File: src/rtl/pattern_serializer.sv
// pattern_serializer
//   Sends a latched 4-bit pattern MSB first, one bit per clock. The pattern is
//   repeated reps+1 times, with gap idle bit-times between repetitions, and a
//   one-cycle done pulse follows the last bit.
//
//   state | meaning
//   IDLE  | waiting for start, line at IDLE_LEVEL
//   SHIFT | a pattern bit is on ser_out
//   GAP   | idle bit-times between repetitions
//   DONE  | one-cycle completion pulse, then back to IDLE
//
// Ports
//   clock     in   single clock, rising edge
//   rst_n     in   synchronous active-low reset
//   start     in   begin a transmission (sampled in IDLE only)
//   pattern   in   [3:0] pattern, latched on accepted start
//   reps      in   [2:0] repetition count minus one, latched on accepted start
//   gap       in   [1:0] idle bit-times between repetitions, latched on start
//   ser_out   out  serial data, IDLE_LEVEL when no pattern bit is sent
//   ser_valid out  ser_out carries a pattern bit
//   busy      out  transmission in SHIFT or GAP
//   done      out  one-cycle completion pulse
module pattern_serializer #(
  parameter logic IDLE_LEVEL = 1'b0
) (
  input  logic       clock,
  input  logic       rst_n,
  input  logic       start,
  input  logic [3:0] pattern,
  input  logic [2:0] reps,
  input  logic [1:0] gap,
  output logic       ser_out,
  output logic       ser_valid,
  output logic       busy,
  output logic       done
);

  typedef enum logic [1:0] {
    ST_IDLE  = 2'd0,
    ST_SHIFT = 2'd1,
    ST_GAP   = 2'd2,
    ST_DONE  = 2'd3
  } state_t;

  state_t     state;
  logic [3:0] pat_q;
  logic [2:0] rep_cnt;
  logic [1:0] gap_q;
  logic [1:0] gap_cnt;
  // Index of the pattern bit currently presented on ser_out.
  logic [1:0] bit_idx;

  always_ff @(posedge clock) begin
    if (!rst_n) begin
      state     <= ST_IDLE;
      pat_q     <= 4'd0;
      rep_cnt   <= 3'd0;
      gap_q     <= 2'd0;
      gap_cnt   <= 2'd0;
      bit_idx   <= 2'd0;
      ser_out   <= IDLE_LEVEL;
      ser_valid <= 1'b0;
      busy      <= 1'b0;
      done      <= 1'b0;
    end else begin
      case (state)
        ST_IDLE: begin
          done      <= 1'b0;
          ser_out   <= IDLE_LEVEL;
          ser_valid <= 1'b0;
          busy      <= 1'b0;
          if (start) begin
            pat_q     <= pattern;
            rep_cnt   <= reps;
            gap_q     <= gap;
            bit_idx   <= 2'd3;
            ser_out   <= pattern[3];
            ser_valid <= 1'b1;
            busy      <= 1'b1;
            state     <= ST_SHIFT;
          end
        end

        ST_SHIFT: begin
          if (bit_idx != 2'd0) begin
            bit_idx <= bit_idx - 2'd1;
            ser_out <= pat_q[bit_idx - 2'd1];
          end else if (rep_cnt == 3'd0) begin
            // Last bit of the final repetition: no trailing gap.
            ser_out   <= IDLE_LEVEL;
            ser_valid <= 1'b0;
            busy      <= 1'b0;
            done      <= 1'b1;
            state     <= ST_DONE;
          end else begin
            rep_cnt <= rep_cnt - 3'd1;
            if (gap_q == 2'd0) begin
              bit_idx <= 2'd3;
              ser_out <= pat_q[3];
            end else begin
              // gap_cnt holds the gap cycles remaining after the first one.
              gap_cnt   <= gap_q - 2'd1;
              ser_out   <= IDLE_LEVEL;
              ser_valid <= 1'b0;
              state     <= ST_GAP;
            end
          end
        end

        ST_GAP: begin
          if (gap_cnt == 2'd0) begin
            bit_idx   <= 2'd3;
            ser_out   <= pat_q[3];
            ser_valid <= 1'b1;
            state     <= ST_SHIFT;
          end else begin
            gap_cnt <= gap_cnt - 2'd1;
          end
        end

        ST_DONE: begin
          done  <= 1'b0;
          state <= ST_IDLE;
        end

        default: begin
          ser_out   <= IDLE_LEVEL;
          ser_valid <= 1'b0;
          busy      <= 1'b0;
          done      <= 1'b0;
          state     <= ST_IDLE;
        end
      endcase
    end
  end

endmodule

File: config.mk
export PLATFORM = asap7
export DESIGN_NAME = pattern_serializer
export DESIGN_NICKNAME = d
export VERILOG_FILES = /design/src/rtl/pattern_serializer.sv
export SDC_FILE = /design/constraint.sdc
export NUM_CORES = 1
export LEC_CHECK = 0
export ABC_CLOCK_PERIOD_IN_PS = 187
export BUFFER_PORTS_ARGS = -buffer_cell BUFx3_ASAP7_75t_R
export CAP_MARGIN = 20
export CORE_MARGIN = 2
export CORE_UTILIZATION = 35
export CORNER = BC
export CTS_CLUSTER_DIAMETER = 5
export DETAILED_ROUTE_END_ITERATION = 10
export GPL_ROUTABILITY_DRIVEN = 0
export PLACE_DENSITY = 0.64
export SYNTH_ARGS = -nofsm -noshare
export SYNTH_HDL_FRONTEND = slang
export SYNTH_SLANG_ARGS = --single-unit
File: constraint.sdc
# times in ps, capacitances in fF
create_clock -name clock -period 187 [get_ports clock]
set_input_delay 9.35 -clock clock [delete_from_list [all_inputs] [get_ports clock]]
set_output_delay 9.35 -clock clock [all_outputs]
set_load 1 [all_outputs]
==> results of run 1 <==
## logic make-up (layout without fill, tap and decap cells)
| kind of cell | after synthesis | count (layout) | share of synthesized area (%) |
|---|---|---|---|
| compound gates | 43 | 43 | 31.5 |
| xor+xnor | 2 | 2 | 1.93 |
| buf+inv | 22 | 45 | 8.16 |
| flops | 19 | 19 | 33.3 |
| simple gates | 45 | 45 | 25.1 |
## metrics by stage
step                      area, µm²  total power, mW  util [%]
after global routing           19.8            0.592      45.0
after detailed placement       19.0            0.498      43.2
after floorplan                16.6            0.467         -
final                          19.8            0.574      45.0
after CTS                      19.8            0.575      45.0
after global placement         19.0            0.496      43.2
## sequential cells by signal, summed over array words and instances, names as in the netlist
register,count
done,1
pat_q,4
gap_q,2
ser_out,1
bit_idx,2
busy,1
rep_cnt,3
gap_cnt,2
state,2
ser_valid,1
## placed cells by master, fill, tap and decap left out, drive strengths merged, types with 2 or more instances in the layout
cell / instances
AO31: 2
BUF: 29
AO32: 4
AND4: 3
OA21: 12
INV: 16
OA211: 15
DFFHQN: 19
AO21: 5
NOR2: 5
NAND2: 16
OR2: 2
OR3: 6
AND3: 3
AND2: 7
## synthesized netlist by cell type (all sizes together) (2+ instances only)
cell type,instances
NAND2,16
OR3,6
OA21,12
DFFHQN,19
AND2,7
AO21,5
AO32,4
AO31,2
AND3,3
NOR2,5
AND4,3
OR2,2
OA211,15
INV,16
BUF,6
## routing by layer
layer	part of all wire, %	vias to the layer above	wire (µm)	GRT usage (%)
M6	0	0	0	0
M1	-	513	-	-
M4	6.2	12	20	0.730
M2	40	668	128	7.02
M7	0	-	0	0
M5	6.2	0	20	1.94
M3	48	61	155	6.49
## worst max-delay path: stages (launching register included)
cell	delay, ps
DFFHQNx1	55
NAND3x1	23
AND4x1	33
AO32x1	24
OA31x2	22
## power groups by stage
stage,Clock [mW],Combinational [mW],Sequential [mW]
after floorplan,0,0.235,0.232
after CTS,0.0799,0.263,0.232
final,0.0782,0.263,0.232
after global placement,0,0.258,0.238
after global routing,0.0827,0.275,0.234
after detailed placement,0,0.259,0.238
## worst min path at each step
stage	startpoint	to	cells past startpoint
2_1_floorplan	rst_n	state[1]	2
3_3_place_gp	pattern[2]	pat_q[2]	2
3_5_place_dp	pattern[2]	pat_q[2]	2
4_1_cts	reps[1]	rep_cnt[1]	3
5_1_grt	reps[1]	rep_cnt[1]	3
6_report	reps[1]	rep_cnt[1]	3
## area by class of cell
| cell class | count | area share [%] |
|---|---|---|
| Timing Repair Buffer | 25 | 10.8 |
| Tap cell | 48 | 7.06 |
| Multi-Input combinational cell | 90 | 49.0 |
| Sequential cell | 19 | 27.9 |
| Clock buffer | 4 | 1.47 |
| Inverter | 16 | 3.68 |
## repair_timing
item	CTS	global route
hold buffers	7	0
setup buffers	0	0
endpoints found under the hold margin	10	0
==> run metrics, run 1 <==
setup TNS=0 ps; Storage cell area=5.54 µm²; Syn Std Cell Area=16.6 µm²; 1st-iter DRT viols=26; GRT Util Overall=3.34%; Die X=10.9 µm; NetSw=0.206 mW; CP Capture Type=flop; Comb power frac=45.9%; Ports=16; ANT cells=0; Sw Ratio=35.9%; library cells used by synthesis=30; max_slew headroom=76.3%; worst vdd ir=about 0.0051 V; Final #Nets=167; I/O Buffers=15; RR Endpoint=ser_out; Tightest Hold Check Type=primary input to flop; R2R depth=4; setup ws final=21.9 ps; power density over the cells=28900 mW/mm²; CP startpoint kind=flop; Setup crit start=rep_cnt[0]; Synth area leader=DFFHQNx1; CP Max Fanout=7; Synthesized Nets=143; internal power=~0.37 mW; H-tree depth=1; TritonCTS clock tree=done; Synth Register Bits=19; mean post-synth cell area=0.127 µm²; DR vias=1254; HPWL Detailed=about 250 µm; clock share of power=13.6%; unrepaired setup endpoints after global routing=false; root buf cell=BUFx2; core area=44.1 µm²; vias in the first global route=~1.2k; Starting Density=37.7%; row cnt=24; WP data required=214 ps; reg2reg setup slack=22 ps; Area Overhead vs Synth=19.3%; proportion of layout cells with a drive suffix above 1=between 40% and 50%; total gr overflow=0; cts bufs inserted=3; Tcrit/Tclk final=~88%; Finished Layout Cells=202; Fillers=230; die area=119 µm²; Die Y=10.9 µm; clk sink count=19; Fin Hold WS=~3.8 ps; antenna viol nets, final=0; Clock Skew=2.45 ps; pin count of the biggest net entering global routing=19; Final Hold Fails=0; first-pass GRT wire length=around 530 µm; Setup CP Type=flop to flop; Area contributors post-synth=DFFHQNx1 33%, OA211x2 11%, NAND2x1 8.4%; Post-synth ARST share=0%; LEAKAGE=12.3 nW; max cap viols=0; Max Freq=a little over 6 GHz; pre-CTS setup slack=~20 ps; Worst-path clk slew=25 ps; top cell type's share of synthesized area=about a third; Syn Inst Count=approximately 130; end of the critical path=ser_out; drt pass-1 iters=2; routed len/inst=~1.6 µm; register area share after synthesis=33.3%; post-CTS sizing=0; Crit path arrival time=~190 ps; status=finished clean; Finish-stage setup viols=0; dpl cells=191; Period minus WS final=165 ps; vias per cell=a little over 6; # DRC=0; Flop pwr share=roughly two fifths; yosys warns=1; clock latency on the worst-skew pair=34 ps; Max Slew Vio Count=0; final wirelength=324 µm; Synth Flop Type=DFFHQNx1; CTS max path bufs=2; multi-input logic area=roughly 9.7 µm²; Worst-Margin Slew=75.9 ps; worst r2r src=rep_cnt[0]
Note: power is estimated with default switching activity, not from simulation.
==> run 2, diff against run 1 <==
--- a/config.mk
+++ b/config.mk
@@ -6,15 +6,16 @@
 export NUM_CORES = 1
 export LEC_CHECK = 0
 export ABC_CLOCK_PERIOD_IN_PS = 187
-export BUFFER_PORTS_ARGS = -buffer_cell BUFx3_ASAP7_75t_R
 export CAP_MARGIN = 20
 export CORE_MARGIN = 2
 export CORE_UTILIZATION = 35
 export CORNER = BC
 export CTS_CLUSTER_DIAMETER = 5
 export DETAILED_ROUTE_END_ITERATION = 10
-export GPL_ROUTABILITY_DRIVEN = 0
-export PLACE_DENSITY = 0.64
+export DONT_BUFFER_PORTS = 1
+export GPL_ROUTABILITY_DRIVEN = 1
+export GPL_TIMING_DRIVEN = 0
+export PLACE_DENSITY = 0.6
 export SYNTH_ARGS = -nofsm -noshare
 export SYNTH_HDL_FRONTEND = slang
 export SYNTH_SLANG_ARGS = --single-unit
==> run metrics, run 2 (synthesized netlist as in run 1, its figures left out) <==
Worst-path clk slew=26 ps (was 25 ps); core area=44.1 µm² (unchanged); CP startpoint kind=flop (unchanged); first-pass GRT wire length=554 µm (was 530 µm); LEAKAGE=12.1 nW (was 12.3 nW); most used routing layer=M3 (was M2); leading cell type in the layout, fill and taps excluded=BUFx2 (was DFFHQNx1); dpl cells=179 (was 191); unrepaired setup endpoints after global routing=false (unchanged); post-CTS sizing=0 (unchanged); M2 Use GR=7.24% (was 7.02%); clock latency on the worst-skew pair=36 ps (was 34 ps); # DRC=0 (unchanged); routed len/inst=1.77 µm (was 1.60 µm); max_slew headroom=86.6% (was 76.3%); Area Overhead vs Synth=18.6% (was 19.3%); cts bufs inserted=3 (unchanged); Tcrit/Tclk final=88.3% (about the same); Worst-Margin Slew=42.9 ps (was 75.9 ps); Top reg by flops=pat_q (unchanged); CTS max path bufs=2 (unchanged); DR vias=1278 (was 1254); CP Capture Type=flop (unchanged); pre-CTS setup slack=21.8 ps (was 20.2 ps); most frequent cells in the layout=21 x BUFx2, 19 x DFFHQNx1, 16 x NAND2x1 (was 19 x DFFHQNx1, 17 x BUFx3, 16 x NAND2x1); Final Hold Fails=0 (unchanged); ANT cells=0 (unchanged); Final #Nets=165 (was 167); WP data required=216 ps (was 214 ps); setup ws final=21.9 ps (about the same); Fillers=222 (was 230); Crit path arrival time=194 ps (was 192 ps); Period minus WS final=165 ps (about the same); GRT Util Overall=3.52% (was 3.34%); M4 Use GR=1.26% (was 0.730%); Ports=16 (unchanged); biggest regs=pat_q: 4 flops, rep_cnt: 3 flops (unchanged); Clock Skew=3.54 ps (was 2.45 ps); TritonCTS clock tree=done (unchanged); proportion of layout cells with a drive suffix above 1=46.7% (was 47.4%); M3 usage=7.25% (was 6.49%); pin count of the biggest net entering global routing=12 (was 19); drt pass-1 iters=4 (was 2); root buf cell=BUFx2 (unchanged); Die X=10.9 µm (unchanged); Starting Density=37.7% (unchanged); setup TNS=0 ps (unchanged); row cnt=24 (unchanged); max cap viols=0 (unchanged); Setup CP Type=flop to flop (unchanged); WL M3=170 µm (was 155 µm); M2 WL=141 µm (was 128 µm); max FFs per register=4 (unchanged); H-tree depth=1 (unchanged); power density over the cells=31100 mW/mm² (was 28900 mW/mm²); HPWL Detailed=258 µm (was 251 µm); die area=119 µm² (unchanged); clk sink count=19 (unchanged); worst vdd ir=0.00459 V (was 0.00507 V); total gr overflow=0 (unchanged); WL M4=29 µm (was 20 µm); vias per cell=6.39 (was 6.21); Max Slew Vio Count=0 (unchanged); Storage cell area=5.54 µm² (unchanged); Routability Congestion=0.485; vias in the first global route=1193 (was 1160); final wirelength=353 µm (was 324 µm); Finished Layout Cells=200 (was 202); antenna viol nets, final=0 (unchanged); Finish-stage setup viols=0 (unchanged); Die Y=10.9 µm (unchanged); multi-input logic area=9.72 µm² (unchanged); I/O Buffers=0 (was 15); status=finished clean (unchanged); Core Util, Final=44.7% (was 45.0%); 1st-iter DRT viols=28 (was 26); Power, Total=0.613 mW (was 0.574 mW); CP Max Fanout=7 (unchanged); Max Freq=6.06 GHz (about the same); Tightest Hold Check Type=primary input to flop (unchanged)
[run 2: changes by cell type in the layout (fill, tap and decap cells not counted)]
cell,change
BUFx3,-15
BUFx2,+10
BUFx4f,+2
BUFx12,+1
[run 2: metrics by stage]
stage	hold slack [ps]	cell area [µm²]
2_1_floorplan	16.9	16.6
3_3_place_gp	19.2	18.0
3_5_place_dp	19.5	18.0
4_1_cts	2.80	19.7
5_1_grt	0.359	19.7
6_report	1.81	19.7
[run 2: worst max-delay path, cell delays in order, from the launching register on]
cell and delay, ps:
DFFHQNx1 55, NAND3x1 23, AND4x1 33, AO32x1 24, OA31x2 22
[run 2: metal layers]
layer  vias up  part of all wire [%]
M1         509                     -
M2         684                    40
M3          72                    48
M4          13                   8.2
M5           0                   3.1
M6           0                     0
M7           -                     0
[run 2: worst paths after layout]
check | cells past startpoint | to | start | slack (ps)
setup / recovery | 4 | ser_out | rep_cnt[0] | 22
hold / removal | 3 | state[1] | rst_n | 2
setup reg to reg | 4 | ser_out | rep_cnt[0] | 22
hold reg to reg | 2 | busy | busy | 50
[run 2: power by group]
| group | total, mW | internal (mW) | switching [mW] |
|---|---|---|---|
| sequential | 0.229 | 0.199 | 0.0309 |
| combinational | 0.271 | 0.142 | 0.129 |
| clock | 0.112 | 0.0581 | 0.0543 |
[run 2: area by class of cell]
cell class | count | area share [%]
multi-input combinational | 90 | 49.3
clock buffer | 4 | 2.29
tap | 48 | 7.10
sequential | 19 | 28.1
timing repair buffer | 17 | 6.29
inverter | 16 | 3.70
buffer | 6 | 3.18
[run 2: timing repair]
| action | CTS | global route |
|---|---|---|
| hold buffers | 17 | 0 |
| setup buffers | 0 | 0 |
| endpoints found under the hold margin | 18 | 0 |
==> run 3, diff against run 2 <==
--- a/config.mk
+++ b/config.mk
@@ -5,8 +5,9 @@
 export SDC_FILE = /design/constraint.sdc
 export NUM_CORES = 1
 export LEC_CHECK = 0
-export ABC_CLOCK_PERIOD_IN_PS = 187
+export ABC_CLOCK_PERIOD_IN_PS = 130
 export CAP_MARGIN = 20
+export CORE_ASPECT_RATIO = 0.5
 export CORE_MARGIN = 2
 export CORE_UTILIZATION = 35
 export CORNER = BC
@@ -15,7 +16,7 @@
 export DONT_BUFFER_PORTS = 1
 export GPL_ROUTABILITY_DRIVEN = 1
 export GPL_TIMING_DRIVEN = 0
-export PLACE_DENSITY = 0.6
+export PLACE_DENSITY = 0.62
 export SYNTH_ARGS = -nofsm -noshare
 export SYNTH_HDL_FRONTEND = slang
 export SYNTH_SLANG_ARGS = --single-unit
==> constraint.sdc (replaced) <==
# times in ps, capacitances in fF
create_clock -name clock -period 130 [get_ports clock]
set_input_delay 6.5 -clock clock [delete_from_list [all_inputs] [get_ports clock]]
set_output_delay 6.5 -clock clock [all_outputs]
set_load 1 [all_outputs]
==> run metrics, run 3 (synthesized netlist as in run 1, its figures left out) <==
status=finished, violations left (was finished clean); failing checks=negative setup slack; vias per cell=6.64 (was 6.39); core area=44.4 µm² (was 44.1 µm²); die area=122 µm² (was 119 µm²); Comb power frac=52.7% (was 44.2%); NetSw=0.332 mW (was 0.214 mW); Worst-Margin Slew=39.4 ps (was 42.9 ps); clock share of power=12.1% (was 18.3%); Clock Skew=3.00 ps (was 3.54 ps); Tcrit/Tclk final=115% (was 88.3%); HPWL Detailed=266 µm (was 258 µm); Finish-stage setup viols=19 (was 0); worst vdd ir=0.00858 V (was 0.00459 V); Core Util, Final=50.1% (was 44.7%); root buf cell=BUFx2 (unchanged); CP Max Fanout=4 (was 7); Crit path arrival time=177 ps (was 194 ps); max_slew headroom=87.7% (was 86.6%); DR vias=1395 (was 1278); Top reg by flops=pat_q (unchanged); Final Hold Fails=0 (unchanged); TritonCTS clock tree=done (unchanged); row cnt=17 (was 24); unrepaired setup endpoints after global routing=true (was false); power density over the cells=42600 mW/mm² (was 31100 mW/mm²); Sw Ratio=35.1% (was 34.9%); CTS max path bufs=2 (unchanged); crit-path cells=NAND3x1, AND4x2, AO32x1, OA31x2 (was NAND3x1, AND4x1, AO32x1, OA31x2); ANT cells=0 (unchanged); GRT Util Overall=3.68% (was 3.52%); 1st-iter DRT viols=37 (was 28); CP Capture Type=flop (unchanged); crit-path max cell delay=51 ps (was 55 ps); leading cell type in the layout, fill and taps excluded=BUFx2 (unchanged); Flop pwr share=35.1% (was 37.4%); max cap viols=0 (unchanged); Area Overhead vs Synth=33.7% (was 18.6%); routed len/inst=1.80 µm (was 1.77 µm); Die X=13.7 µm (was 10.9 µm); H-tree depth=1 (unchanged); proportion of layout cells with a drive suffix above 1=60.8% (was 46.7%); drt pass-1 iters=2 (was 4); biggest regs=pat_q: 4 flops, rep_cnt: 3 flops (unchanged); Worst path slowest cell=DFFHQNx2 (was DFFHQNx1); CP startpoint kind=flop (unchanged); placed inst area=18.0 µm² (about the same); # DRC=0 (unchanged); final wirelength=378 µm (was 353 µm); clock latency on the worst-skew pair=35 ps (was 36 ps); Ports=16 (unchanged); Finished Cell Area=22.2 µm² (was 19.7 µm²); antenna viol nets, final=0 (unchanged); most frequent cells in the layout=28 x BUFx2, 15 x OA211x2, 14 x INVx1, 14 x DFFHQNx1, 14 x BUFx3 (was 21 x BUFx2, 19 x DFFHQNx1, 16 x NAND2x1); Starting Density=37.5% (was 37.7%); Tightest Hold Check Type=primary input to flop (unchanged); cts bufs inserted=3 (unchanged); total gr overflow=0 (unchanged); first-pass GRT wire length=580 µm (was 554 µm); Max Freq=6.67 GHz (was 6.06 GHz); Final #Nets=189 (was 165); I/O Buffers=0 (unchanged); setup TNS=-181 ps (was 0 ps); dpl cells=165 (was 179); max FFs per register=4 (unchanged); pre-CTS setup slack=-33.3 ps (was 21.8 ps); internal power=0.614 mW (was 0.399 mW); cell family with most CP delay=flip-flops (was simple AND/OR/NAND/NOR gates); Routability Congestion=0.547 (was 0.485); WP data required=157 ps (was 216 ps); Setup CP Type=flop to flop (unchanged); Period minus WS final=150 ps (was 165 ps); LEAKAGE=15.8 nW (was 12.1 nW); Finished Layout Cells=210 (was 200); Worst-path clk slew=26 ps (about the same); vias in the first global route=1239 (was 1193); pin count of the biggest net entering global routing=11 (was 12); Die Y=8.87 µm (was 10.9 µm); clk sink count=19 (unchanged); setup ws final=-19.9 ps (was 21.9 ps); Max Slew Vio Count=0 (unchanged); CP bufs+invs=0 (unchanged)
[run 3: cell count changes in the layout (fill, tap and decap cells not counted), moves of 2 or more]
cell	delta
BUFx3	+12
BUFx2	+7
BUFx6f	+5
DFFHQNx1	-5
DFFHQNx2	+5
NAND2x1	-3
NAND2x2	+3
AND2x2	-2
AND2x4	+2
AND3x1	-2
INVx2	-2
INVx3	+2
[run 3: power groups by stage]
stage	Clock (mW)	Sequential (mW)	Combinational, mW
final	0.115	0.332	0.499
after global routing	0.122	0.335	0.517
after CTS	0.117	0.331	0.478
after detailed placement	0	0.340	0.385
after global placement	0	0.339	0.384
after floorplan	0	0.335	0.353
[run 3: tightest hold or removal path: cells and delay by family]
| kind | cells | cell delay (ps) |
|---|---|---|
| buffers and inverters | 2 | 16 |
| AOI/OAI and AO/OA | 2 | 27 |
[run 3: routing by layer]
metal | wire, µm | global-route usage [%] | up-vias
M3 | 172 | 7.00 | 78
M1 | - | - | 557
M6 | 0 | 0 | 0
M5 | 15 | 1.51 | 0
M4 | 37 | 1.21 | 15
M2 | 152 | 8.16 | 745
M7 | 0 | 0 | -
[run 3: final cells by class]
cell class              instances  area, µm²
inverters                      16      0.758
clock buffers                   4      0.292
multi-input cells              90       10.2
well taps                      34      0.991
fillers                       236       22.1
plain buffers                   6      0.889
repair buffers                 41       3.46
flip-flops and latches         19       5.61
[run 3: path summary, 6_finish.rpt]
kind,start,to,slack (ps),cells after the start
worst min register to register,busy,busy,49,2
worst max-delay path,rep_cnt[0],ser_out,-20,4
worst min-delay path,reps[2],rep_cnt[2],1,4
worst max register to register,rep_cnt[0],ser_out,-20,4
[run 3: stage by stage]
| step | hold WS, ps | power [mW] |
|---|---|---|
| 3_5_place_dp | 17.8 | 0.726 |
| 4_1_cts | 0.261 | 0.925 |
| 6_report | 1.37 | 0.946 |
| 3_3_place_gp | 17.7 | 0.724 |
| 2_1_floorplan | 14.1 | 0.688 |
| 5_1_grt | 0.766 | 0.975 |
[run 3: repair_timing]
item	CTS	global route
setup buffers	14	2
hold buffers	19	4
gates cloned	1	1
resized for setup	17	4
pin swaps	11	10
endpoints found under the setup margin	18	19
hold endpoints to repair	18	4
